This run uses the IHP SG13G2 PDK with a modified .lib file. The gates' delay, capacitance and power values were changed, so the results differ from those of the original IHP SG13G2. The other PDK files (.lef, .gds, wire RC) are unchanged.

### src/rtl/i2c_fmt_fifo.sv
// i2c_fmt_fifo: first-word-fall-through FIFO of 13-bit I2C format entries
// with fill level, overflow pulse and low-watermark flag.
module i2c_fmt_fifo #(
  parameter int FifoDepth = 64,
  localparam int FifoDepthWidth = $clog2(FifoDepth + 1)
) (
  input  logic                      clk_i,
  input  logic                      rst_ni,
  input  logic                      fmt_wvalid_i,
  output logic                      fmt_wready_o,
  input  logic [12:0]               fmt_wdata_i,
  input  logic                      fmt_fifo_clr_i,
  input  logic [FifoDepthWidth-1:0] fmt_thresh_i,
  output logic                      fmt_fifo_rvalid_o,
  output logic [FifoDepthWidth-1:0] fmt_fifo_depth_o,
  input  logic                      fmt_fifo_rready_i,
  output logic [7:0]                fmt_byte_o,
  output logic                      fmt_flag_start_before_o,
  output logic                      fmt_flag_stop_after_o,
  output logic                      fmt_flag_read_bytes_o,
  output logic                      fmt_flag_read_continue_o,
  output logic                      fmt_flag_nak_ok_o,
  output logic                      event_fmt_overflow_o,
  output logic                      event_fmt_threshold_o
);
  localparam int PtrW = $clog2(FifoDepth);
  localparam logic [PtrW-1:0] LastPtr = PtrW'(FifoDepth - 1);
  logic [12:0] mem [FifoDepth];
  logic [PtrW-1:0] wptr, rptr;
  logic [FifoDepthWidth-1:0] cnt;
  logic full, empty, push, pop, ovf;
  logic [12:0] head;
  assign full  = cnt == FifoDepthWidth'(FifoDepth);
  assign empty = cnt == '0;
  assign push  = fmt_wvalid_i && !full;
  assign pop   = fmt_fifo_rready_i && !empty;
  always_ff @(posedge clk_i or negedge rst_ni) begin
    if (!rst_ni) begin
      wptr <= '0;
      rptr <= '0;
      cnt  <= '0;
      ovf  <= 1'b0;
    end else if (fmt_fifo_clr_i) begin
      wptr <= '0;
      rptr <= '0;
      cnt  <= '0;
      ovf  <= 1'b0;
    end else begin
      if (push) wptr <= (wptr == LastPtr) ? '0 : wptr + 1'b1;
      if (pop) rptr <= (rptr == LastPtr) ? '0 : rptr + 1'b1;
      if (push && !pop) cnt <= cnt + 1'b1;
      else if (pop && !push) cnt <= cnt - 1'b1;
      ovf <= fmt_wvalid_i && full;
    end
  end
  // Storage is intentionally unreset; only pointers and count define contents.
  always_ff @(posedge clk_i) begin
    if (push && !fmt_fifo_clr_i) mem[wptr] <= fmt_wdata_i;
  end
  assign head = empty ? '0 : mem[rptr];
  assign fmt_wready_o             = !full;
  assign fmt_fifo_rvalid_o        = !empty;
  assign fmt_fifo_depth_o         = cnt;
  assign fmt_byte_o               = head[7:0];
  assign fmt_flag_start_before_o  = head[8];
  assign fmt_flag_stop_after_o    = head[9];
  assign fmt_flag_read_bytes_o    = head[10];
  assign fmt_flag_read_continue_o = head[11];
  assign fmt_flag_nak_ok_o        = head[12];
  assign event_fmt_overflow_o     = ovf;
  assign event_fmt_threshold_o    = cnt < fmt_thresh_i;
endmodule
### config.mk
export PLATFORM = ihp-sg13g2
export DESIGN_NAME = i2c_fmt_fifo
export DESIGN_NICKNAME = d
export VERILOG_FILES = /design/src/rtl/i2c_fmt_fifo.sv
export SDC_FILE = /design/constraint.sdc
export NUM_CORES = 1
export LEC_CHECK = 0
export ABC_AREA = 0
export BUFFER_PORTS_ARGS = -buffer_cell sg13g2_buf_2
export CORE_UTILIZATION = 30
export DETAILED_ROUTE_END_ITERATION = 16
export LIB_FILES = /design/modified/sg13g2_stdcell_typ_1p20V_25C.lib
export PLACE_DENSITY = 0.42
export SLEW_MARGIN = 10
export SYNTH_ARGS = -nofsm -noshare
export SYNTH_HDL_FRONTEND = slang
export SYNTH_SLANG_ARGS = --single-unit
### constraint.sdc
create_clock -name clk_i -period 4.4 [get_ports clk_i]
set_clock_uncertainty 0.15 [all_clocks]
set_input_delay 0.66 -clock clk_i [delete_from_list [all_inputs] [get_ports clk_i]]
set_output_delay 0.66 -clock clk_i [all_outputs]
set_load 0.005 [all_outputs]
### ihp-sg13g2_excerpts/config.mk
# From ihp-sg13g2/config.mk (excerpt)
# A value set with ?= is a default, which the design's own settings replace.
export DONT_USE_CELLS += \
sg13g2_lgcp_1 \
sg13g2_sighold \
sg13g2_slgcp_1 \
sg13g2_dfrbp_2
export CORE_MARGIN ?= 17.5
export PLACE_DENSITY ?= 0.65
export MIN_ROUTING_LAYER    ?= Metal2
export MAX_ROUTING_LAYER    ?= Metal5
### ihp-sg13g2_excerpts/tech.lef
# From ihp-sg13g2/lef/sg13g2_tech.lef (excerpt)
LAYER Metal1
  TYPE ROUTING ;
  DIRECTION HORIZONTAL ;
  PITCH 0.42 ;
  WIDTH 0.16 ;
END Metal1
LAYER Metal2
  TYPE ROUTING ;
  DIRECTION VERTICAL ;
  PITCH 0.48 ;
  WIDTH 0.20 ;
END Metal2
LAYER Metal3
  TYPE ROUTING ;
  DIRECTION HORIZONTAL ;
  PITCH 0.42 ;
  WIDTH 0.20 ;
END Metal3
LAYER Metal4
  TYPE ROUTING ;
  DIRECTION VERTICAL ;
  PITCH 0.48 ;
  WIDTH 0.20 ;
END Metal4
LAYER Metal5
  TYPE ROUTING ;
  DIRECTION HORIZONTAL ;
  PITCH 0.42 ;
  WIDTH 0.20 ;
END Metal5
# From ihp-sg13g2/lef/sg13g2_stdcell.lef (excerpt)
SITE CoreSite
  CLASS CORE ;
  SIZE 0.48 BY 3.78 ;
END CoreSite
### ihp-sg13g2_excerpts/setRC.tcl
# From ihp-sg13g2/setRC.tcl (excerpt)
# Resistance in kohm and capacitance in pF, per um of wire. Final timing uses extracted values instead.
set_layer_rc -layer Metal2 -resistance 2.53519E-03 -capacitance 1.69121E-04
set_layer_rc -layer Metal3 -resistance 1.54329E-03 -capacitance 1.82832E-04
set_layer_rc -layer Metal4 -resistance 6.31424E-04 -capacitance 1.66454E-04
set_layer_rc -layer Metal5 -resistance 6.84051E-04 -capacitance 8.57431E-05
set_wire_rc -signal -resistance 2.07259E-03 -capacitance 1.73072E-04
set_wire_rc -clock -resistance 2.48603E-03 -capacitance 1.44812E-04
### ihp-sg13g2_excerpts/modified/cells.lib
/* modified .lib: these are not the original PDK's values */
/* Excerpt of the modified library that the flow read. It holds, for a selection of cell families,
   the type with the most instances after synthesis of run 1. Some cells of the worst setup path
   after layout of run 1 are included. Delay tables are given for some arcs of that path, cut to the
   rows and columns near its slews and loads. Where several tables fit an arc's edges, the slowest
   sets its delay; tables that set no delay on this path are left out. The other tables are samples,
   cut to their first index points. Other cells, attributes and tables are omitted. */
/* /design/modified/sg13g2_stdcell_typ_1p20V_25C.lib (modified) */
library (sg13g2_stdcell_typ_1p20V_25C) {
  delay_model : table_lookup;
  capacitive_load_unit (1,pf);
  leakage_power_unit : "1pW";
  time_unit : "1ns";
  voltage_unit : "1V";
  input_threshold_pct_fall : 50;
  input_threshold_pct_rise : 50;
  nom_voltage : 1.2;
  output_threshold_pct_fall : 50;
  output_threshold_pct_rise : 50;
  slew_lower_threshold_pct_fall : 20;
  slew_lower_threshold_pct_rise : 20;
  slew_upper_threshold_pct_fall : 80;
  slew_upper_threshold_pct_rise : 80;
  power_lut_template (POWER_7x7ds1) {
    variable_1 : input_transition_time;
    variable_2 : total_output_net_capacitance;
  }
  lu_table_template (TIMING_DELAY_7x7ds1) {
    variable_1 : input_net_transition;
    variable_2 : total_output_net_capacitance;
  }
  power_lut_template (passive_POWER_7x1ds1) {
    variable_1 : input_transition_time;
  }
  cell (sg13g2_a21o_1) {
    area : 12.7008;
    pin (X) {
      direction : "output";
      function : "((A1*A2)+B1)";
      max_capacitance : 0.3;
      timing () {
        related_pin : "A2";
        timing_sense : positive_unate;
        timing_type : combinational;
        when : "!B1";
        cell_fall (TIMING_DELAY_7x7ds1) {
          index_1 ("0.0186, 0.0966, 0.174");
          index_2 ("0.001, 0.0234");
          values ( \
            "0.0854701, 0.140278", \
            "0.112033, 0.167401", \
            "0.13052, 0.187057" \
          );
        }
      }
    }
    pin (A1) {
      direction : "input";
      capacitance : 0.00277193;
      rise_capacitance : 0.00276418;
      fall_capacitance : 0.00277969;
    }
    pin (A2) {
      direction : "input";
      capacitance : 0.00286349;
      rise_capacitance : 0.00290842;
      fall_capacitance : 0.00281855;
    }
    pin (B1) {
      direction : "input";
      capacitance : 0.00268426;
      rise_capacitance : 0.00274988;
      fall_capacitance : 0.00261866;
    }
  }
  cell (sg13g2_a22oi_1) {
    area : 10.8486;
    cell_leakage_power : 127.756;
    pin (Y) {
      direction : "output";
      function : "!((A1*A2)+(B1*B2))";
      max_capacitance : 0.3;
    }
    pin (A1) {
      direction : "input";
      capacitance : 0.00316568;
      rise_capacitance : 0.00314218;
      fall_capacitance : 0.00318918;
    }
    pin (A2) {
      direction : "input";
      capacitance : 0.0031576;
      rise_capacitance : 0.00321;
      fall_capacitance : 0.00310522;
    }
    pin (B1) {
      direction : "input";
      capacitance : 0.00309863;
      rise_capacitance : 0.00323855;
      fall_capacitance : 0.00295871;
    }
    pin (B2) {
      direction : "input";
      capacitance : 0.0030757;
      rise_capacitance : 0.00314037;
      fall_capacitance : 0.00301104;
    }
  }
  cell (sg13g2_and2_1) {
    area : 9.072;
    cell_leakage_power : 123.849;
    pin (X) {
      direction : "output";
      function : "(A*B)";
      max_capacitance : 0.3;
      timing () {
        related_pin : "A";
        timing_sense : positive_unate;
        timing_type : combinational;
        cell_rise (TIMING_DELAY_7x7ds1) {
          index_1 ("0.0186, 0.0966");
          index_2 ("0.001, 0.0234");
          values ( \
            "0.0643086, 0.13103", \
            "0.0955326, 0.163198" \
          );
        }
      }
    }
    pin (A) {
      direction : "input";
      capacitance : 0.00254256;
      rise_capacitance : 0.00254437;
      fall_capacitance : 0.00254074;
    }
    pin (B) {
      direction : "input";
      capacitance : 0.00253612;
      rise_capacitance : 0.0025895;
      fall_capacitance : 0.00248274;
    }
  }
  cell (sg13g2_buf_1) {
    area : 7.2576;
    cell_leakage_power : 58.468;
    pin (X) {
      direction : "output";
      function : "A";
      max_capacitance : 0.3;
      internal_power () {
        related_pin : "A";
        rise_power (POWER_7x7ds1) {
          index_1 ("0.0186, 0.0966, 0.174");
          index_2 ("0.001, 0.0234");
          values ( \
            "0.00965737, 0.0103503", \
            "0.00919875, 0.0097667", \
            "0.00926296, 0.00967959" \
          );
        }
      }
    }
    pin (A) {
      direction : "input";
      capacitance : 0.00228602;
      rise_capacitance : 0.00231566;
      fall_capacitance : 0.00225639;
    }
  }
  cell (sg13g2_buf_2) {
    area : 9.072;
    pin (X) {
      direction : "output";
      function : "A";
      max_capacitance : 0.6;
      timing () {
        related_pin : "A";
        timing_sense : positive_unate;
        timing_type : combinational;
        cell_fall (TIMING_DELAY_7x7ds1) {
          index_1 ("0.0966, 0.174, 0.3294");
          index_2 ("0.001, 0.0468");
          values ( \
            "0.106088, 0.174562", \
            "0.132088, 0.202639", \
            "0.168769, 0.244506" \
          );
        }
      }
    }
    pin (A) {
      direction : "input";
      capacitance : 0.00264545;
      rise_capacitance : 0.00268963;
      fall_capacitance : 0.00260128;
    }
  }
  cell (sg13g2_dfrbpq_1) {
    area : 48.9888;
    cell_leakage_power : 347.151;
    pin (Q) {
      direction : "output";
      function : "IQ";
      max_capacitance : 0.3;
      timing () {
        related_pin : "CLK";
        timing_sense : non_unate;
        timing_type : rising_edge;
        cell_rise (TIMING_DELAY_7x7ds1) {
          index_1 ("0.0186, 0.0966, 0.174");
          index_2 ("0.039, 0.0648, 0.108");
          values ( \
            "0.243682, 0.309803, 0.419781", \
            "0.278883, 0.344674, 0.454726", \
            "0.302377, 0.368158, 0.478176" \
          );
        }
      }
    }
    pin (CLK) {
      direction : "input";
      capacitance : 0.00238192;
      rise_capacitance : 0.00255364;
      fall_capacitance : 0.00218159;
      internal_power () {
        rise_power (passive_POWER_7x1ds1) {
          index_1 ("0.0186, 0.0966, 0.174");
          values ( \
            "0.0152446, 0.0147115, 0.0147479" \
          );
        }
      }
    }
    pin (D) {
      direction : "input";
      capacitance : 0.00122087;
      rise_capacitance : 0.0012122;
      fall_capacitance : 0.00122956;
    }
    pin (RESET_B) {
      direction : "input";
      capacitance : 0.00437453;
      rise_capacitance : 0.00438307;
      fall_capacitance : 0.00436741;
    }
    ff (IQ,IQN) {
      clear : "RESET_B'";
      clocked_on : "CLK";
      next_state : "D";
    }
  }
  cell (sg13g2_inv_1) {
    area : 5.4432;
    cell_leakage_power : 47.8824;
    pin (Y) {
      direction : "output";
      function : "!(A)";
      max_capacitance : 0.3;
      timing () {
        related_pin : "A";
        timing_sense : negative_unate;
        timing_type : combinational;
        cell_rise (TIMING_DELAY_7x7ds1) {
          index_1 ("0.0186, 0.0966, 0.174");
          index_2 ("0.001, 0.0234");
          values ( \
            "0.0234438, 0.0967825", \
            "0.0454101, 0.145212", \
            "0.0563836, 0.183574" \
          );
        }
      }
    }
    pin (A) {
      direction : "input";
      capacitance : 0.00237998;
      rise_capacitance : 0.00242294;
      fall_capacitance : 0.00233704;
    }
  }
  cell (sg13g2_mux2_1) {
    area : 18.144;
    cell_leakage_power : 128.096;
    pin (X) {
      direction : "output";
      function : "(!S*A0)+(S*A1)";
      max_capacitance : 0.3;
      internal_power () {
        related_pin : "S";
        rise_power (POWER_7x7ds1) {
          index_1 ("0.0186, 0.0966");
          index_2 ("0.001, 0.0234");
          values ( \
            "0.0154305, 0.0160775", \
            "0.0152752, 0.0158894" \
          );
        }
      }
    }
    pin (A0) {
      direction : "input";
      capacitance : 0.00208541;
      rise_capacitance : 0.00211726;
      fall_capacitance : 0.00205356;
    }
    pin (A1) {
      direction : "input";
      capacitance : 0.00216346;
      rise_capacitance : 0.00219518;
      fall_capacitance : 0.00213174;
    }
    pin (S) {
      direction : "input";
      capacitance : 0.00378773;
      rise_capacitance : 0.00382244;
      fall_capacitance : 0.00375302;
    }
  }
  cell (sg13g2_mux4_1) {
    area : 38.1024;
    pin (X) {
      direction : "output";
      function : "(A0*(!S0*!S1))+(A1*(S0*!S1))+(A2*(!S0*S1))+(A3*(S0*S1))";
      max_capacitance : 0.3;
      timing () {
        related_pin : "S0";
        timing_sense : negative_unate;
        timing_type : combinational;
        when : "(A2 * !A3 * S1)";
        cell_fall (TIMING_DELAY_7x7ds1) {
          index_1 ("0.0966, 0.174, 0.3294");
          index_2 ("0.0234, 0.039, 0.0648");
          values ( \
            "0.264794, 0.298675, 0.349474", \
            "0.285936, 0.319449, 0.3704", \
            "0.316992, 0.350369, 0.401306" \
          );
        }
      }
    }
    pin (A0) {
      direction : "input";
      capacitance : 0.0020868;
      rise_capacitance : 0.00211941;
      fall_capacitance : 0.00205419;
    }
    pin (A1) {
      direction : "input";
      capacitance : 0.00206981;
      rise_capacitance : 0.00210041;
      fall_capacitance : 0.00203921;
    }
    pin (A2) {
      direction : "input";
      capacitance : 0.00208579;
      rise_capacitance : 0.0021171;
      fall_capacitance : 0.00205448;
    }
    pin (A3) {
      direction : "input";
      capacitance : 0.00213211;
      rise_capacitance : 0.00216254;
      fall_capacitance : 0.00210166;
    }
    pin (S0) {
      direction : "input";
      capacitance : 0.00618659;
      rise_capacitance : 0.007373;
      fall_capacitance : 0.00500017;
    }
    pin (S1) {
      direction : "input";
      capacitance : 0.00376354;
      rise_capacitance : 0.00380498;
      fall_capacitance : 0.0037221;
    }
  }
  cell (sg13g2_nand2_1) {
    area : 7.2576;
    cell_leakage_power : 70.6837;
    pin (Y) {
      direction : "output";
      function : "!(A*B)";
      max_capacitance : 0.3;
    }
    pin (A) {
      direction : "input";
      capacitance : 0.00199129;
      rise_capacitance : 0.00202007;
      fall_capacitance : 0.00196251;
    }
    pin (B) {
      direction : "input";
      capacitance : 0.0020549;
      rise_capacitance : 0.00213626;
      fall_capacitance : 0.00197354;
    }
  }
  cell (sg13g2_nand3_1) {
    area : 9.072;
    pin (Y) {
      direction : "output";
      function : "!(A*B*C)";
      max_capacitance : 0.3;
      timing () {
        related_pin : "B";
        timing_sense : negative_unate;
        timing_type : combinational;
        cell_fall (TIMING_DELAY_7x7ds1) {
          index_1 ("0.0186, 0.0966, 0.174");
          index_2 ("0.0234, 0.039, 0.0648");
          values ( \
            "0.118845, 0.177436, 0.274308", \
            "0.140531, 0.199417, 0.296403", \
            "0.160405, 0.220319, 0.317647" \
          );
        }
      }
    }
    pin (A) {
      direction : "input";
      capacitance : 0.00198704;
      rise_capacitance : 0.00201186;
      fall_capacitance : 0.00196222;
    }
    pin (B) {
      direction : "input";
      capacitance : 0.00207655;
      rise_capacitance : 0.00214929;
      fall_capacitance : 0.00200381;
    }
    pin (C) {
      direction : "input";
      capacitance : 0.00205563;
      rise_capacitance : 0.00213917;
      fall_capacitance : 0.00197208;
    }
  }
  cell (sg13g2_nor2_1) {
    area : 7.2576;
    cell_leakage_power : 56.388;
    pin (Y) {
      direction : "output";
      function : "!(A+B)";
      max_capacitance : 0.3;
      timing () {
        related_pin : "A";
        timing_sense : negative_unate;
        timing_type : combinational;
        cell_rise (TIMING_DELAY_7x7ds1) {
          index_1 ("0.0186, 0.0966, 0.174");
          index_2 ("0.001, 0.0234");
          values ( \
            "0.0251687, 0.10375", \
            "0.0393664, 0.122424", \
            "0.0470808, 0.138718" \
          );
        }
      }
    }
    pin (A) {
      direction : "input";
      capacitance : 0.00291905;
      rise_capacitance : 0.00289169;
      fall_capacitance : 0.00294641;
    }
    pin (B) {
      direction : "input";
      capacitance : 0.0028023;
      rise_capacitance : 0.00287306;
      fall_capacitance : 0.00273153;
    }
  }
  cell (sg13g2_o21ai_1) {
    area : 9.072;
    cell_leakage_power : 70.9184;
    pin (Y) {
      direction : "output";
      function : "!((A1+A2)*B1)";
      max_capacitance : 0.3;
      timing () {
        related_pin : "A1";
        timing_sense : negative_unate;
        timing_type : combinational;
        cell_rise (TIMING_DELAY_7x7ds1) {
          index_1 ("0.0186, 0.0966, 0.174");
          index_2 ("0.001, 0.0234");
          values ( \
            "0.043447, 0.145358", \
            "0.0619764, 0.166421", \
            "0.0740246, 0.184447" \
          );
        }
      }
    }
    pin (A1) {
      direction : "input";
      capacitance : 0.00350641;
      rise_capacitance : 0.00360275;
      fall_capacitance : 0.00341008;
    }
    pin (A2) {
      direction : "input";
      capacitance : 0.00347422;
      rise_capacitance : 0.00366864;
      fall_capacitance : 0.00327981;
    }
    pin (B1) {
      direction : "input";
      capacitance : 0.00333802;
      rise_capacitance : 0.0034316;
      fall_capacitance : 0.00324443;
    }
  }
  cell (sg13g2_or3_1) {
    area : 12.7008;
    cell_leakage_power : 79.2499;
    pin (X) {
      direction : "output";
      function : "(A+B+C)";
      max_capacitance : 0.3;
      timing () {
        related_pin : "A";
        timing_sense : positive_unate;
        timing_type : combinational;
        cell_rise (TIMING_DELAY_7x7ds1) {
          index_1 ("0.0186, 0.0966");
          index_2 ("0.001, 0.0234");
          values ( \
            "0.0581008, 0.118977", \
            "0.0948978, 0.156129" \
          );
        }
      }
    }
    pin (A) {
      direction : "input";
      capacitance : 0.00259423;
      rise_capacitance : 0.00260481;
      fall_capacitance : 0.00258366;
    }
    pin (B) {
      direction : "input";
      capacitance : 0.00252763;
      rise_capacitance : 0.00256438;
      fall_capacitance : 0.00249088;
    }
    pin (C) {
      direction : "input";
      capacitance : 0.00240308;
      rise_capacitance : 0.00249939;
      fall_capacitance : 0.00230678;
    }
  }
  cell (sg13g2_tiehi) {
    area : 7.2576;
    cell_leakage_power : 30.775;
    pin (L_HI) {
      direction : "output";
      function : "1";
    }
  }
  cell (sg13g2_xnor2_1) {
    area : 14.5152;
    cell_leakage_power : 101.279;
    pin (Y) {
      direction : "output";
      function : "!(A^B)";
      max_capacitance : 0.3;
      timing () {
        related_pin : "A";
        timing_sense : non_unate;
        timing_type : combinational;
        cell_rise (TIMING_DELAY_7x7ds1) {
          index_1 ("0.0186, 0.0966, 0.174");
          index_2 ("0.001, 0.0234");
          values ( \
            "0.0478686, 0.164045", \
            "0.0721053, 0.192353", \
            "0.0871615, 0.216803" \
          );
        }
      }
    }
    pin (A) {
      direction : "input";
      capacitance : 0.00449743;
      rise_capacitance : 0.00452398;
      fall_capacitance : 0.00447088;
    }
    pin (B) {
      direction : "input";
      capacitance : 0.00407065;
      rise_capacitance : 0.00408769;
      fall_capacitance : 0.00405361;
    }
  }
}
The following results are with the modified .lib, not the original.
# Yosys cells after proc, flatten, opt, wreduce, memory -nomap -nowiden
# Memories as Yosys holds them, arrays and structs flattened.
# Cells that the tools add are included.
# Widths: inputs -> output; s select.
# word_totals
register_bits,20
ram_bits,832
input_bits,25
out_inout_bits,24
word_cells,41
memories,1
# classes
n_addsub,4
magnitude_cmp,1
n_eq_ne,3
n_mux,13
reduce_logical,15
# mem_list
name,words,width,rd,rd_clocked_by_memory_dff,write_ports,line,rtl
mem,64,13,1,0,1,28,logic [12:0] mem [FifoDepth];
# ops
op,count
$mux 6,6
$mux 7,3
$mux 13,1
$add 6x1->6 const B,2
$eq 6x6->1 const B,2
$add 7x1->7 const B,1
$eq 7x7->1 const B,1
$logic_not 7->1,1
$lt 7x7->1,1
$sub 7x1->7 const B,1
$logic_and 1x1->1,6
$logic_not 1->1,5
$reduce_bool 2->1,2
$mux 1,3
$reduce_bool 3->1,1

# Depth between registers and ports, before layout
# Gate-level depths: netlist of run 1.
# logic_depth
word_depth,8
ltp_mapped,12

# Worst setup path after synthesis of run 1
# No wires, ideal clock.
# synth_path
path_kind,reg2out
start,register rptr[0]
end,output fmt_flag_read_continue_o
arrival_ps,1071
required_ps,3590
path_slack_ps,2519
stages_incl_launch_ff,8
path_buffers,3
cell_sequence,dfrbpq_1 > buf_4 > buf_4 > buf_2 > mux4_1 > mux4_1 > a22oi_1 > nand2_1
# synth_via
elab_chain_cells,2
# synth_lines
element,line,rtl
from (decl),29,"logic [PtrW-1:0] wptr, rptr;"
from (signal assigned),50,if (pop) rptr <= (rptr == LastPtr) ? '0 : rptr + 1'b1;
$mem_v2 64x13,n/a,
$mux 13,60,assign head = empty ? '0 : mem[rptr];
to (decl),21,"output logic fmt_flag_read_continue_o,"
# No other way between the ends.

# Worst setup path after layout of run 1
# layout_path
start,register rptr[0]
end,output fmt_flag_start_before_o
# layout_via
elab_chain_cells,2
# layout_lines
element,line,rtl
$mem_v2 64x13,n/a,
$mux 13,60,
to (decl),18,"output logic fmt_flag_start_before_o,"
# No other way between the ends.

# The excerpt's cells in the synthesized netlist of run 1
# synth_cells_by_type
cell,count,area_um2
mux2_1,861,15622.0
dfrbpq_1,852,41738.5
mux4_1,213,8115.8
buf_1,125,907.2
buf_2,67,607.8
nand2_1,56,406.4
nor2_1,54,391.9
o21ai_1,52,471.7
nand3_1,36,326.6
a22oi_1,25,271.2
inv_1,15,81.6
and2_1,13,117.9
a21o_1,12,152.4
or3_1,12,152.4
xnor2_1,8,116.1
tiehi,1,7.3
other types (22),309,4791.8
all cells,2711,74278.8

# Cell delays on the worst setup path of the routed design of run 1
# With extracted wires. A load is pins plus wire; the timer also models wire resistance, so a delay can differ from the table's value at that load.
# layout_path_start
path_kind,reg2out
launch_clock_arrival_ns,0.4164
# layout_arcs
cell,pins,edge_in_out,input_wire_delay_ns,in_slew_ns,load_pF,arc_delay_ns
dfrbpq_1,CLK->Q,rise->rise,0.0000,0.0274,0.0480,0.2699
buf_1,A->X,rise->rise,0.0014,0.1831,0.0394,0.2355
buf_2,A->X,rise->rise,0.0021,0.1811,0.0601,0.2287
buf_1,A->X,rise->rise,0.0006,0.1415,0.0460,0.2447
buf_1,A->X,rise->rise,0.0006,0.2096,0.0662,0.3229
mux4_1,S0->X,rise->fall,0.0024,0.2980,0.0244,0.3126
a21o_1,A2->X,fall->fall,0.0008,0.0878,0.0066,0.1229
o21ai_1,A1->Y,fall->rise,0.0001,0.0316,0.0046,0.0630
nand3_1,B->Y,rise->fall,0.0000,0.0546,0.0279,0.1453
buf_2,A->X,fall->fall,0.0011,0.1729,0.0076,0.1418
# layout_capture
arrival_ns,2.5131
required_ns,3.5900
path_slack_ns,1.0769

The following results are with the modified .lib, not the original.
==> results of run 1 <==
==> state kept, by name, summed over array words and instances (netlist names) <==
| name | count |
|---|---|
| rptr | 6 |
| event_fmt_overflow_o | 1 |
| fmt_fifo_depth_o | 7 |
| mem | 832 |
| wptr | 6 |
==> layout make-up <==
cell class | instances | area share, %
sequential | 852 | 49.27
clock buffer | 129 | 6.908
inverter | 16 | 0.1178
clock inverter | 1 | 0.01285
multi-input combinational | 1536 | 33.30
tie | 832 | 7.128
timing repair buffer | 360 | 3.226
antenna | 5 | 0.03213
==> kinds of logic after synthesis <==
kind of cell	after synthesis	share of synthesized area (%)
multiplexers	1074	31.96
AND/OR/NAND/NOR	324	4.035
XOR/XNOR	15	0.2931
AO/OA/AOI/OAI	123	1.694
flip-flops	852	56.19
buffers and inverters	322	5.818
other	1	0.009771
==> metal layers <==
metal | track usage, % | vias to the layer above | share of wire [%]
Metal1 | - | 11990 | -
Metal2 | 16.31 | 10820 | 49
Metal3 | 13.63 | 132 | 50
Metal4 | 0.09134 | 0 | 0.72
Metal5 | 0 | - | 0
==> cells in the mapped netlist (all sizes together), types with 5 or more instances <==
cell / instances / area share (%)
a21o: 12 / 0.21
a21oi: 24 / 0.29
a221oi: 10 / 0.20
a22oi: 25 / 0.37
and2: 13 / 0.16
buf: 306 / 5.7
dfrbpq: 852 / 56
inv: 16 / 0.13
mux2: 861 / 21
mux4: 213 / 11
nand2: 61 / 0.62
nand2b: 47 / 0.57
nand3: 36 / 0.44
nand4: 8 / 0.12
nor2: 101 / 1.2
nor2b: 9 / 0.11
nor3: 14 / 0.20
o21ai: 52 / 0.64
or3: 12 / 0.21
or4: 5 / 0.098
xnor2: 8 / 0.16
xor2: 7 / 0.14
==> cells in the final DEF, fill, tap and decap left out, drive strengths merged, types with 13 or more instances in the layout <==
cell type,synthesis,layout
a21oi,24,24
o21ai,52,52
a22oi,25,25
tiehi,1,832
dfrbpq,852,852
inv,16,17
nor3,14,14
nand2b,47,47
and2,13,13
mux4,213,213
nand2,61,61
nand3,36,36
mux2,861,861
buf,306,489
nor2,101,101
==> worst max-delay path, cell delays in order, from the launching register on <==
cell and delay (ns):
dfrbpq_1 0.27, buf_1 0.24, buf_2 0.23, buf_1 0.24
buf_1 0.32, mux4_1 0.31, a21o_1 0.12, o21ai_1 0.06
nand3_1 0.15, buf_2 0.14
==> worst paths after layout <==
| path | startpoint | to | depth (start not counted) | slack, ns |
|---|---|---|---|---|
| setup / recovery | rptr[0] | fmt_flag_start_before_o | 9 | 1.08 |
| hold / removal | mem[9][3] | mem[9][3] | 1 | 0.12 |
| setup reg to reg | fmt_fifo_depth_o[5] | mem[62][4] | 8 | 2.18 |
| hold reg to reg | mem[9][3] | mem[9][3] | 1 | 0.12 |
| max in group asynchronous | rst_ni | wptr[3] | 4 | 3.02 |
| min in group asynchronous | rst_ni | fmt_fifo_depth_o[1] | 1 | 0.30 |
==> power by group through the flow <==
stage	logic, uW	registers (uW)	clock network, uW
floorplan	3120	15200	0
global placement	3820	15200	0
detailed placement	3830	15200	0
CTS	3840	15100	9540
global route	4010	15100	9830
finish	3780	15100	9450
==> stage by stage <==
| stage | hold WS [ns] | util (%) | setup WS, ns |
|---|---|---|---|
| floorplan | 0.1079 | - | 2.519 |
| global placement | 0.1165 | 32.01 | 1.417 |
| detailed placement | 0.1177 | 32.01 | 1.404 |
| CTS | 0.1253 | 34.39 | 0.8669 |
| global route | 0.1295 | 34.39 | 0.7278 |
| finish | 0.1231 | 34.40 | 1.077 |
==> results.md, run 1 <==
- The run finished, with violations left.
- The checks that failed: max-fanout violations.
- The longest clock path from root to sink contains 3 buffers.
- The part of the power in the clock network is 33.4%.
- The switching power share of the total is 12.48%.
- The mean routed wirelength per cell is 44.04 um.
- After clock tree synthesis, the repair step resized 0 gates.
- Clock latency on the worst-skew pair, taken at its later pin, is 0.41 ns.
- Of the cells placed in the final design, the portion with a size suffix greater than 1 is 6.683%.
- After clock tree synthesis, the setup repair step added 0 buffers.
- The buffer type at the clock tree root is buf_16.
- The worst setup path is of the flop to primary output kind.
- The achievable clock frequency is 0.3009 GHz.
- The sum of net half-perimeters after detailed placement is around 120,000 um.
- The routed length on Metal2 is 81,260 um.
- The final worst-path cycle share is 75.53%.
- For this configuration, the core starts out at a cell density of 30.17%.
- The number of vias in the routed layout is 22.94k.
- The initial antenna violation count came to 2.
- From synthesis to final layout, the design area changed by 14.04%.
- Setup repair after global routing left no endpoint under its margin.
- The filler cell count in the final layout is 15.05k.
- The floorplan step defined a die boundary enclosing ~280,000 um^2.
- After synthesis the cells add up to around 74,000 um^2.
- The global-route wire length before repair is about 230,000 um.
- The final setup violation count is 0.
- The hold buffer count at cts is 0.
- The flow inserted 0 tap cells.
- The share of power burned in registers is 53.3%.
- Along the worst path, the maximum fanout reaches 8.
- The total clock buffers created by CTS is roughly 120.
- The worst path needs 3.323 ns of the cycle, external delays included.
- The fraction of power consumed by combinational cells is 13.3%.
- The number of DRC markers in iteration 0 is about 830.
- The analysis attributes to cell leakage a power of 5.684 uW.
- Measured against its own limit, the worst slew margin works out to 75.53%.
- The count of placed standard cells in the final layout, fillers left out is 3,731.
- The critical path capture point type is a primary output.
- The core outline area is 246,200 um^2.
- For this run, the leading register cell type out of synthesis is dfrbpq_1.
- The top-level port count is 49.
- The floorplan die width is approximately 530 um.
- The number of max-fanout violations in the final report is 2.
- Averaged over all synthesized cells, the footprint is 27.40 um^2.
- The post-place instance area is around 79,000 um^2.
- The final weighted congestion of routability-driven global placement is 0.4489.
- The max-slew violation count is 0.
- The number of global-route vias before repair is 25.98k.
- At the pin with the least slew margin, the transition time is 0.6135 ns.
- The height of the die is 532.6 um.
- Summing all multi-input logic gate instances after layout gives around 28,000 um^2.
- The routed wire length is around 160,000 um.
- The warning count from the yosys run is 1.
- The number of endpoints with negative hold slack in the final report is 0.
- Summing the sequential cell areas from Yosys gives 56.19% of the chip area.
- The maximum vdd drop is 3883 uV.
- Power comes to 28,320 uW.
- At the worst endpoint, the arrival time is 2.51 ns.
- The net load switching power is 3536 uW.
- The number of detailed-route iterations in the first pass is 4.
- TritonCTS built the clock tree.
- The cell internal power dissipation is 24,780 uW.
- The post-detailed-route via-to-cell ratio is between 6 and 7.
- CTS saw 852 sinks.
- At the worst endpoint, the required time is 3.59 ns.
- The setup TNS is 0 ns.
- The min-delay analysis places its worst path in the category flop to flop.
- In the final layout, flip-flops and latches occupy 41,740 um^2.
- In this run, synthesis produced a sequential element count of 852.
- Across every metal layer, demand over resource in global routing totals 7.469%.
- The kind of start point of the critical path is a flop.
- Summed over all nets, wire length on Metal3 after detailed routing comes to just over 80,000 um.
- The pin count of the biggest net entering global routing is 17.
- For this run, the post-layout net count is 3,747.
- The synthesized instance count is 2,711.
- Once detail routing completed, the nets flagged for antenna violations numbered 0.
- The finished cells cover between 80,000 and 90,000 um^2.
- The level count of the clock H-tree is 4.
- The sum of overflow across all layers after global routing is 0.
- The routed length on Metal4 is 1177 um.
- The number of buffer cells added on primary ports is 48.
- The remaining design rule violation count is 0.
- Max-cap violations in this run came to 0.
- The clock-pin slew on the worst setup and hold paths is 0.03 ns.
- The number of cells after detailed placement is 3,596.
- The number of rows in the core area is approximately 130.
- After synthesis, the netlist uses 38 different library cells.
- Dividing total power by cell area gives a power density of 334.4 nW/um^2.
(Power assumes the default switching activity.)
==> inputs of run 2 (changes only) <==
- clock period: 4.4 -> 3.26 ns (I/O delays scaled with it)
The following results are with the modified .lib, not the original.
==> results.md, run 2 (synthesis results as in run 1) <==
- The level count of the clock H-tree is 4 (unchanged).
- The critical path goes through buf_1 -> buf_1 -> mux4_1 -> mux4_1 -> a22oi_1 -> nand2_1 -> buf_2.
- The clock insertion delay at the later pin of the skew report came to 0.42 ns (about the same).
- The number of flip-flops in the largest register is 832 (unchanged).
- The number of routed nets with antenna violations is 0 (unchanged).
- The kind of start point of the critical path is a flop.
- In this run the clock root is driven by a buf_16.
- The transition time of the tightest slew-check pin is 0.6575 ns (+0.04392 ns).
- Subtracting the final worst setup slack from the clock period gives 2.934 ns.
- The aggregate global-route resource usage came to 7.718% (+0.25 points).
- The summed area of non-filler cells in the final layout is 85,030 um^2 (+0.37%).
- The final worst-path cycle share is 90.01%.
- The mean routed wirelength per cell is 45.49 um (+3.3%).
- The post-place instance area is 79,140 um^2 (+0.41%).
- The core outline area is 246,200 um^2 (unchanged).
- The tapcell count is 0 (unchanged).
- The number of vias in the routed layout is 23.09k (+0.65%).
- The maximum number of buffers from clock root to sink is 3 (unchanged).
- Setup repair after global routing left no endpoint under its margin.
- The critical path arrival is 2.30 ns (-0.21 ns).
- The maximum vdd drop is 7133 uV (+84%).
- The routed wire length is 170,600 um (+3.8%).
- The number of rows in the core area is 131 (unchanged).
- The required time of the critical path is 2.62 ns (-0.97 ns).
- The worst hold path belongs to the class flop to flop.
- The start point of the critical path is rptr[2].
- The leakage power summed over all cells came to 5.675 uW (-0.17%).
- The total clock buffers created by CTS was 124 (unchanged).
- The initial antenna violation count is 1 (-1).
- The floorplan die width is 532.6 um (unchanged).
- The number of max-fanout violations in the final report is 2 (unchanged).
- The clock sink total came to 852 (unchanged).
- The area of the die was 283,700 um^2 (unchanged).
- The height of the die is 532.6 um (unchanged).
- The worst slew slack as a fraction of its limit came to 73.78% (-1.8 points).
- The max-capacitance violation count is 0 (unchanged).
- The number of buffer cells added on primary ports is 48 (unchanged).
- The delay of the slowest critical-path stage is 0.32 ns (about the same).
- The remaining design rule violation count is 0 (unchanged).
- The launch point of the worst hold path is mem[26][7].
- The starting utilization of the core area is 30.17% (unchanged).
- The global-route wire length before repair is 237,900 um (+2.2%).
- The top-level port count is 49 (unchanged).
- Among all stages on the critical path, the largest delay is contributed by buf_1.
- The sum of overflow across all layers after global routing is 0 (unchanged).
- The clock tree from TritonCTS is built.
- In the layout the commonest cells are mux2_1, dfrbpq_1, tiehi.
- The max-slew violation count is 0 (unchanged).
- The slack of the worst reg-to-reg path is 1.10 ns (-1.08 ns).
- The most common cell after layout, fill and taps aside is mux2_1.
- The run finished, with violations left.
- The pre-CTS setup slack was 0.4704 ns (-0.9332 ns).
- The number of global-route vias before repair is 26.14k (+0.62%).
- The area growth from synthesis to layout is 14.47%.
- The power density normalized to cell area is 451.8 nW/um^2 (+35%).
- The post-detailed-route via-to-cell ratio is 6.158 (+0.14%).
- The pin count of the biggest net entering global routing came to 17 (unchanged).
- The worst setup path is of the flop to primary output kind.
- The number of cells after detailed placement is 3,618 (+0.61%).
- The number of detailed-route iterations in the first pass is 4 (unchanged).
- The register with the most flip-flops in the final layout is mem.
- Static timing analysis puts the maximum clock frequency at 0.3408 GHz.
- The number of nets in the layout is 3,770 (+0.61%).
- The critical register-to-register path startpoint is fmt_fifo_depth_o[2].
- The critical path capture point type is a primary output.
- The final reports fail on max-fanout violations.
- The utilization after layout is 34.53% (+0.13 points).
- The final setup violation count is 0 (unchanged).
- The minimum setup slack in the final design is 0.3256 ns (-0.7513 ns).
- The setup TNS is 0 ns (unchanged).
- The number of endpoints with negative hold slack in the final report was 0 (unchanged).
- The sum of net half-perimeters after detailed placement is 126,300 um (+1.4%).
- The layout cell share with drive strength beyond 1 is 7.522% (+0.84 points).
- The largest fanout of any net on the critical path came to 7 (-1).
- The number of DRC markers in iteration 0 was 889 (+6.6%).
- The count of placed standard cells in the final layout, fillers left out was 3,750 (+0.51%).
- The clock-pin slew on the worst setup and hold paths was 0.03 ns (about the same).
- The final weighted congestion of routability-driven global placement is 0.4387 (-2.3%).
[run 2: cell count changes in the layout (fill, tap and decap cells not counted)]
cell / before / now
buf_1: 300 / 291
antennanp: 5 / 1
dfrbpq_2: 0 / 1
buf_2: 58 / 82
buf_8: 0 / 4
buf_16: 129 / 130
buf_4: 2 / 5
dfrbpq_1: 852 / 851
[run 2: layout make-up]
type                    count  area (um^2)
clock buffers             129         5851
tie cells                 832         6038
clock inverters             1        10.89
diodes                      1        5.443
inverters                  16        99.79
flip-flops and latches    852        41740
multi-input cells        1536        28210
repair buffers            383         3068
fillers                 15050       161200
[run 2: through the flow]
step,power (uW),hold WS [ns]
global route,39260,0.01275
floorplan,24670,0.1079
global placement,25880,0.1165
finish,38420,0.1241
detailed placement,25900,0.1171
CTS,38630,0.008725
[run 2: timing repair]
item / in CTS / in global routing
hold endpoints to repair: 0 / 0
setup endpoints to repair: 1 / 4
gates resized for setup: 0 / 4
hold buffers: 0 / 0
setup buffers: 1 / 0
pin swaps: 1 / 1
[run 2: worst max-delay path, delay by kind of cell, from the launching register on]
family	cells	cell delay, ns
AOI/OAI and AO/OA	1	0.24
and+or+nand+nor	1	0.14
muxes	2	0.49
buffers and inverters	3	0.72
DFF	1	0.27
[run 2: path summary, 6_finish.rpt]
path | to | cells after the start
worst max-delay path | fmt_byte_o[4] | 7
worst min-delay path | mem[26][7] | 1
worst max register to register | mem[37][7] | 8
worst min register to register | mem[26][7] | 1
max in group asynchronous | rptr[3] | 3
min in group asynchronous | fmt_fifo_depth_o[0] | 1
[run 2: power breakdown]
part,total [uW],switching (uW),internal (uW)
logic,5260,1640,3620
clock network,12800,3090,9690
registers,20400,148,20200
total,38400,4880,33500
[run 2: routing by layer]
layer,share of wire (%),up-vias,GRT usage [%],routed length (um)
Metal5,0.030,-,0,52
Metal4,0.79,5,0.02465,1342
Metal3,49,160,13.80,83120
Metal2,50,10900,17.27,86070
Metal1,-,12030,-,-
==> inputs of run 3 (changes only) <==
- CELL_PAD_IN_SITES_DETAIL_PLACEMENT: default -> 1
- CELL_PAD_IN_SITES_GLOBAL_PLACEMENT: default -> 1
- PLACE_DENSITY: 0.42 -> 0.47
The following results are with the modified .lib, not the original.
==> results.md, run 3 (synthesis results as in run 1) <==
- The largest fanout of any net on the critical path is 8 (+1).
- The mean routed wirelength per cell is 46.84 um (+3.0%).
- The clock-pin slew on the worst setup and hold paths is 0.03 ns (about the same).
- The shortest clock period the worst path allows after layout is 2.943 ns (+0.008305 ns).
- The final worst-path cycle share is 90.27% (+0.25 points).
- The library cells used most frequently in the layout, excluding fill and tap cells, are mux2_1, dfrbpq_1, tiehi.
- The achievable clock frequency is 0.3398 GHz (-0.28%).
- The path class of the lowest-slack min-delay path is flop to flop.
- The pin count of the biggest net entering global routing is 17 (unchanged).
- The level count of the clock H-tree is 4 (unchanged).
- The final weighted congestion of routability-driven global placement is 0.4410 (+0.52%).
- The routed wire length was 175,700 um (+3.0%).
- The filler cell count in the final layout is 15.94k (+5.9%).
- The setup TNS is 0 ns (unchanged).
- The clock insertion delay at the later pin of the skew report is 0.42 ns (about the same).
- The number of detailed-route iterations in the first pass is 4 (unchanged).
- The final reports fail on max-fanout violations.
- The sum of net half-perimeters after detailed placement is 131,400 um (+4.0%).
- The height of the die is 532.6 um (unchanged).
- The remaining design rule violation count is 0 (unchanged).
- The total clock buffers created by CTS is 124 (unchanged).
- The transition time of the tightest slew-check pin is 0.5781 ns (-0.07934 ns).
- The area of the die is 283,700 um^2 (unchanged).
- The flow ran to the end, but the final reports show violations.
- The starting utilization of the core area came to 30.17% (unchanged).
- The floorplan die width is 532.6 um (unchanged).
- The total power of the final layout is 38,390 uW (about the same).
- The number of buffer cells added on primary ports was 48 (unchanged).
- The worst slew slack as a fraction of its limit is 76.94% (+3.2 points).
- The required time of the critical path is 2.62 ns (about the same).
- The number of flip-flops in the largest register is 832 (unchanged).
- The layout cell share with drive strength beyond 1 is 7.571% (+0.049 points).
- The number of endpoints with negative hold slack in the final report is 0 (unchanged).
- The kind of start point of the critical path is a flop.
- The maximum vdd drop is 4767 uV (-33%).
- The sum of overflow across all layers after global routing was 0 (unchanged).
- The number of rows in the core area is 131 (unchanged).
- The number of nets in the layout came to 3,772 (+0.053%).
- The most common cell after layout, fill and taps aside is mux2_1.
- Counting flops per register, the top entry is mem.
- The top-level port count is 49 (unchanged).
- The global-route wire length before repair was 247,100 um (+3.8%).
- The number of max-fanout violations in the final report is 2 (unchanged).
- Setup repair after global routing left no endpoint under its margin.
- The max-capacitance violation count is 0 (unchanged).
- The maximum number of buffers from clock root to sink came to 3 (unchanged).
- The power density normalized to cell area is 451.6 nW/um^2 (about the same).
- The leakage power summed over all cells is 5.537 uW (-2.4%).
- The routed length on Metal2 was 90,640 um (+5.3%).
- The routed length on Metal4 is 1078 um (-20%).
- The multi-input gate area in the final layout is 28,220 um^2 (about the same).
- The aggregate global-route resource usage is 7.994% (+0.28 points).
- The number of DRC markers in iteration 0 is 915 (+2.9%).
- The tapcell count is 0 (unchanged).
- The final setup violation count came to 0 (unchanged).
- The number of routed nets with antenna violations is 0 (unchanged).
- The clock tree from TritonCTS is built.
- The max-slew violation count is 0 (unchanged).
- The area added between synthesis and finish came to 14.46% (about the same).
- The combined flip-flop and latch cell area was 41,740 um^2 (about the same).
- The number of global-route vias before repair came to 26.71k (+2.2%).
- The initial antenna violation count is 3 (+2).
- The core outline area is 246,200 um^2 (unchanged).
- The detailed-routed wire length on Metal3 is 84,030 um (+1.1%).
- STA classifies the critical path endpoint as a primary output.
- The clock sink total is 852 (unchanged).
- The critical path arrival is 2.30 ns (about the same).
- The buffer type at the clock tree root is buf_16.
- The post-detailed-route via-to-cell ratio was 6.200 (+0.69%).
- The critical path is of the flop to primary output type.
- The buffers inserted during post-CTS setup optimization came to 0 (-1).
- The number of vias in the routed layout is 23.26k (+0.74%).
run 3: changes by cell type in the layout (fill, tap and decap cells not counted):
cell	before	now
dfrbpq_2	1	2
buf_4	5	3
nor2_2	47	48
buf_16	130	129
buf_2	82	85
dlygate4sd3_1	0	2
nor2_1	54	53
dfrbpq_1	851	850
run 3: routing by layer:
metal / track usage [%] / part of all wire (%) / vias to the layer above
Metal3: 14.04 / 48 / 76
Metal2: 18.22 / 52 / 11140
Metal4: 0 / 0.61 / 0
Metal5: 0 / 0 / -
Metal1: - / - / 12050
run 3: power breakdown:
group	switching [uW]	internal, uW
logic	1650	3590
registers	158	20200
clock network	3080	9690
total	4880	33500
run 3: final timing paths:
path	start	to	slack (ns)	cells after the start
worst max-delay path	rptr[1]	fmt_byte_o[7]	0.32	8
worst min-delay path	mem[61][1]	mem[61][1]	0.12	1
worst max register to register	fmt_fifo_depth_o[5]	mem[37][12]	1.06	8
worst min register to register	mem[61][1]	mem[61][1]	0.12	1
max in group asynchronous	rst_ni	wptr[0]	2.39	2
min in group asynchronous	rst_ni	fmt_fifo_depth_o[1]	0.23	1
run 3: layout make-up:
cell class,instances,share of cell area (%)
multi-input combinational,1536,33.19
clock inverter,1,0.01280
clock buffer,129,6.883
tie,832,7.102
sequential,852,49.10
timing repair buffer,385,3.592
antenna,1,0.006402
inverter,16,0.1174
run 3: timing repair:
action                                  4_1_cts  5_1_grt
hold endpoints to repair                      2        0
gates resized for setup                       1        2
hold buffers                                  2        0
endpoints found under the setup margin        1        3
run 3: critical path, cell delays in order, from the launching register on:
cell and delay [ns]:
dfrbpq_1 0.40, buf_2 0.24, buf_1 0.24, buf_1 0.34, mux4_1 0.20, a22oi_1 0.08
a21o_1 0.15, nand3_1 0.12, buf_2 0.13
run 3: stage by stage:
step | hold slack (ns) | area (um^2) | instances | setup WS (ns) | utilization [%]
floorplan | 0.1079 | 80310 | 3542 | 1.550 | -
global placement | 0.1164 | 79110 | 3619 | 0.5895 | 32.13
detailed placement | 0.1172 | 79110 | 3619 | 0.5401 | 32.13
CTS | 0.03138 | 85010 | 3751 | 0.06746 | 34.52
global route | 0.03571 | 85010 | 3751 | 0.01812 | 34.52
finish | 0.1241 | 85020 | 3752 | 0.3173 | 34.53
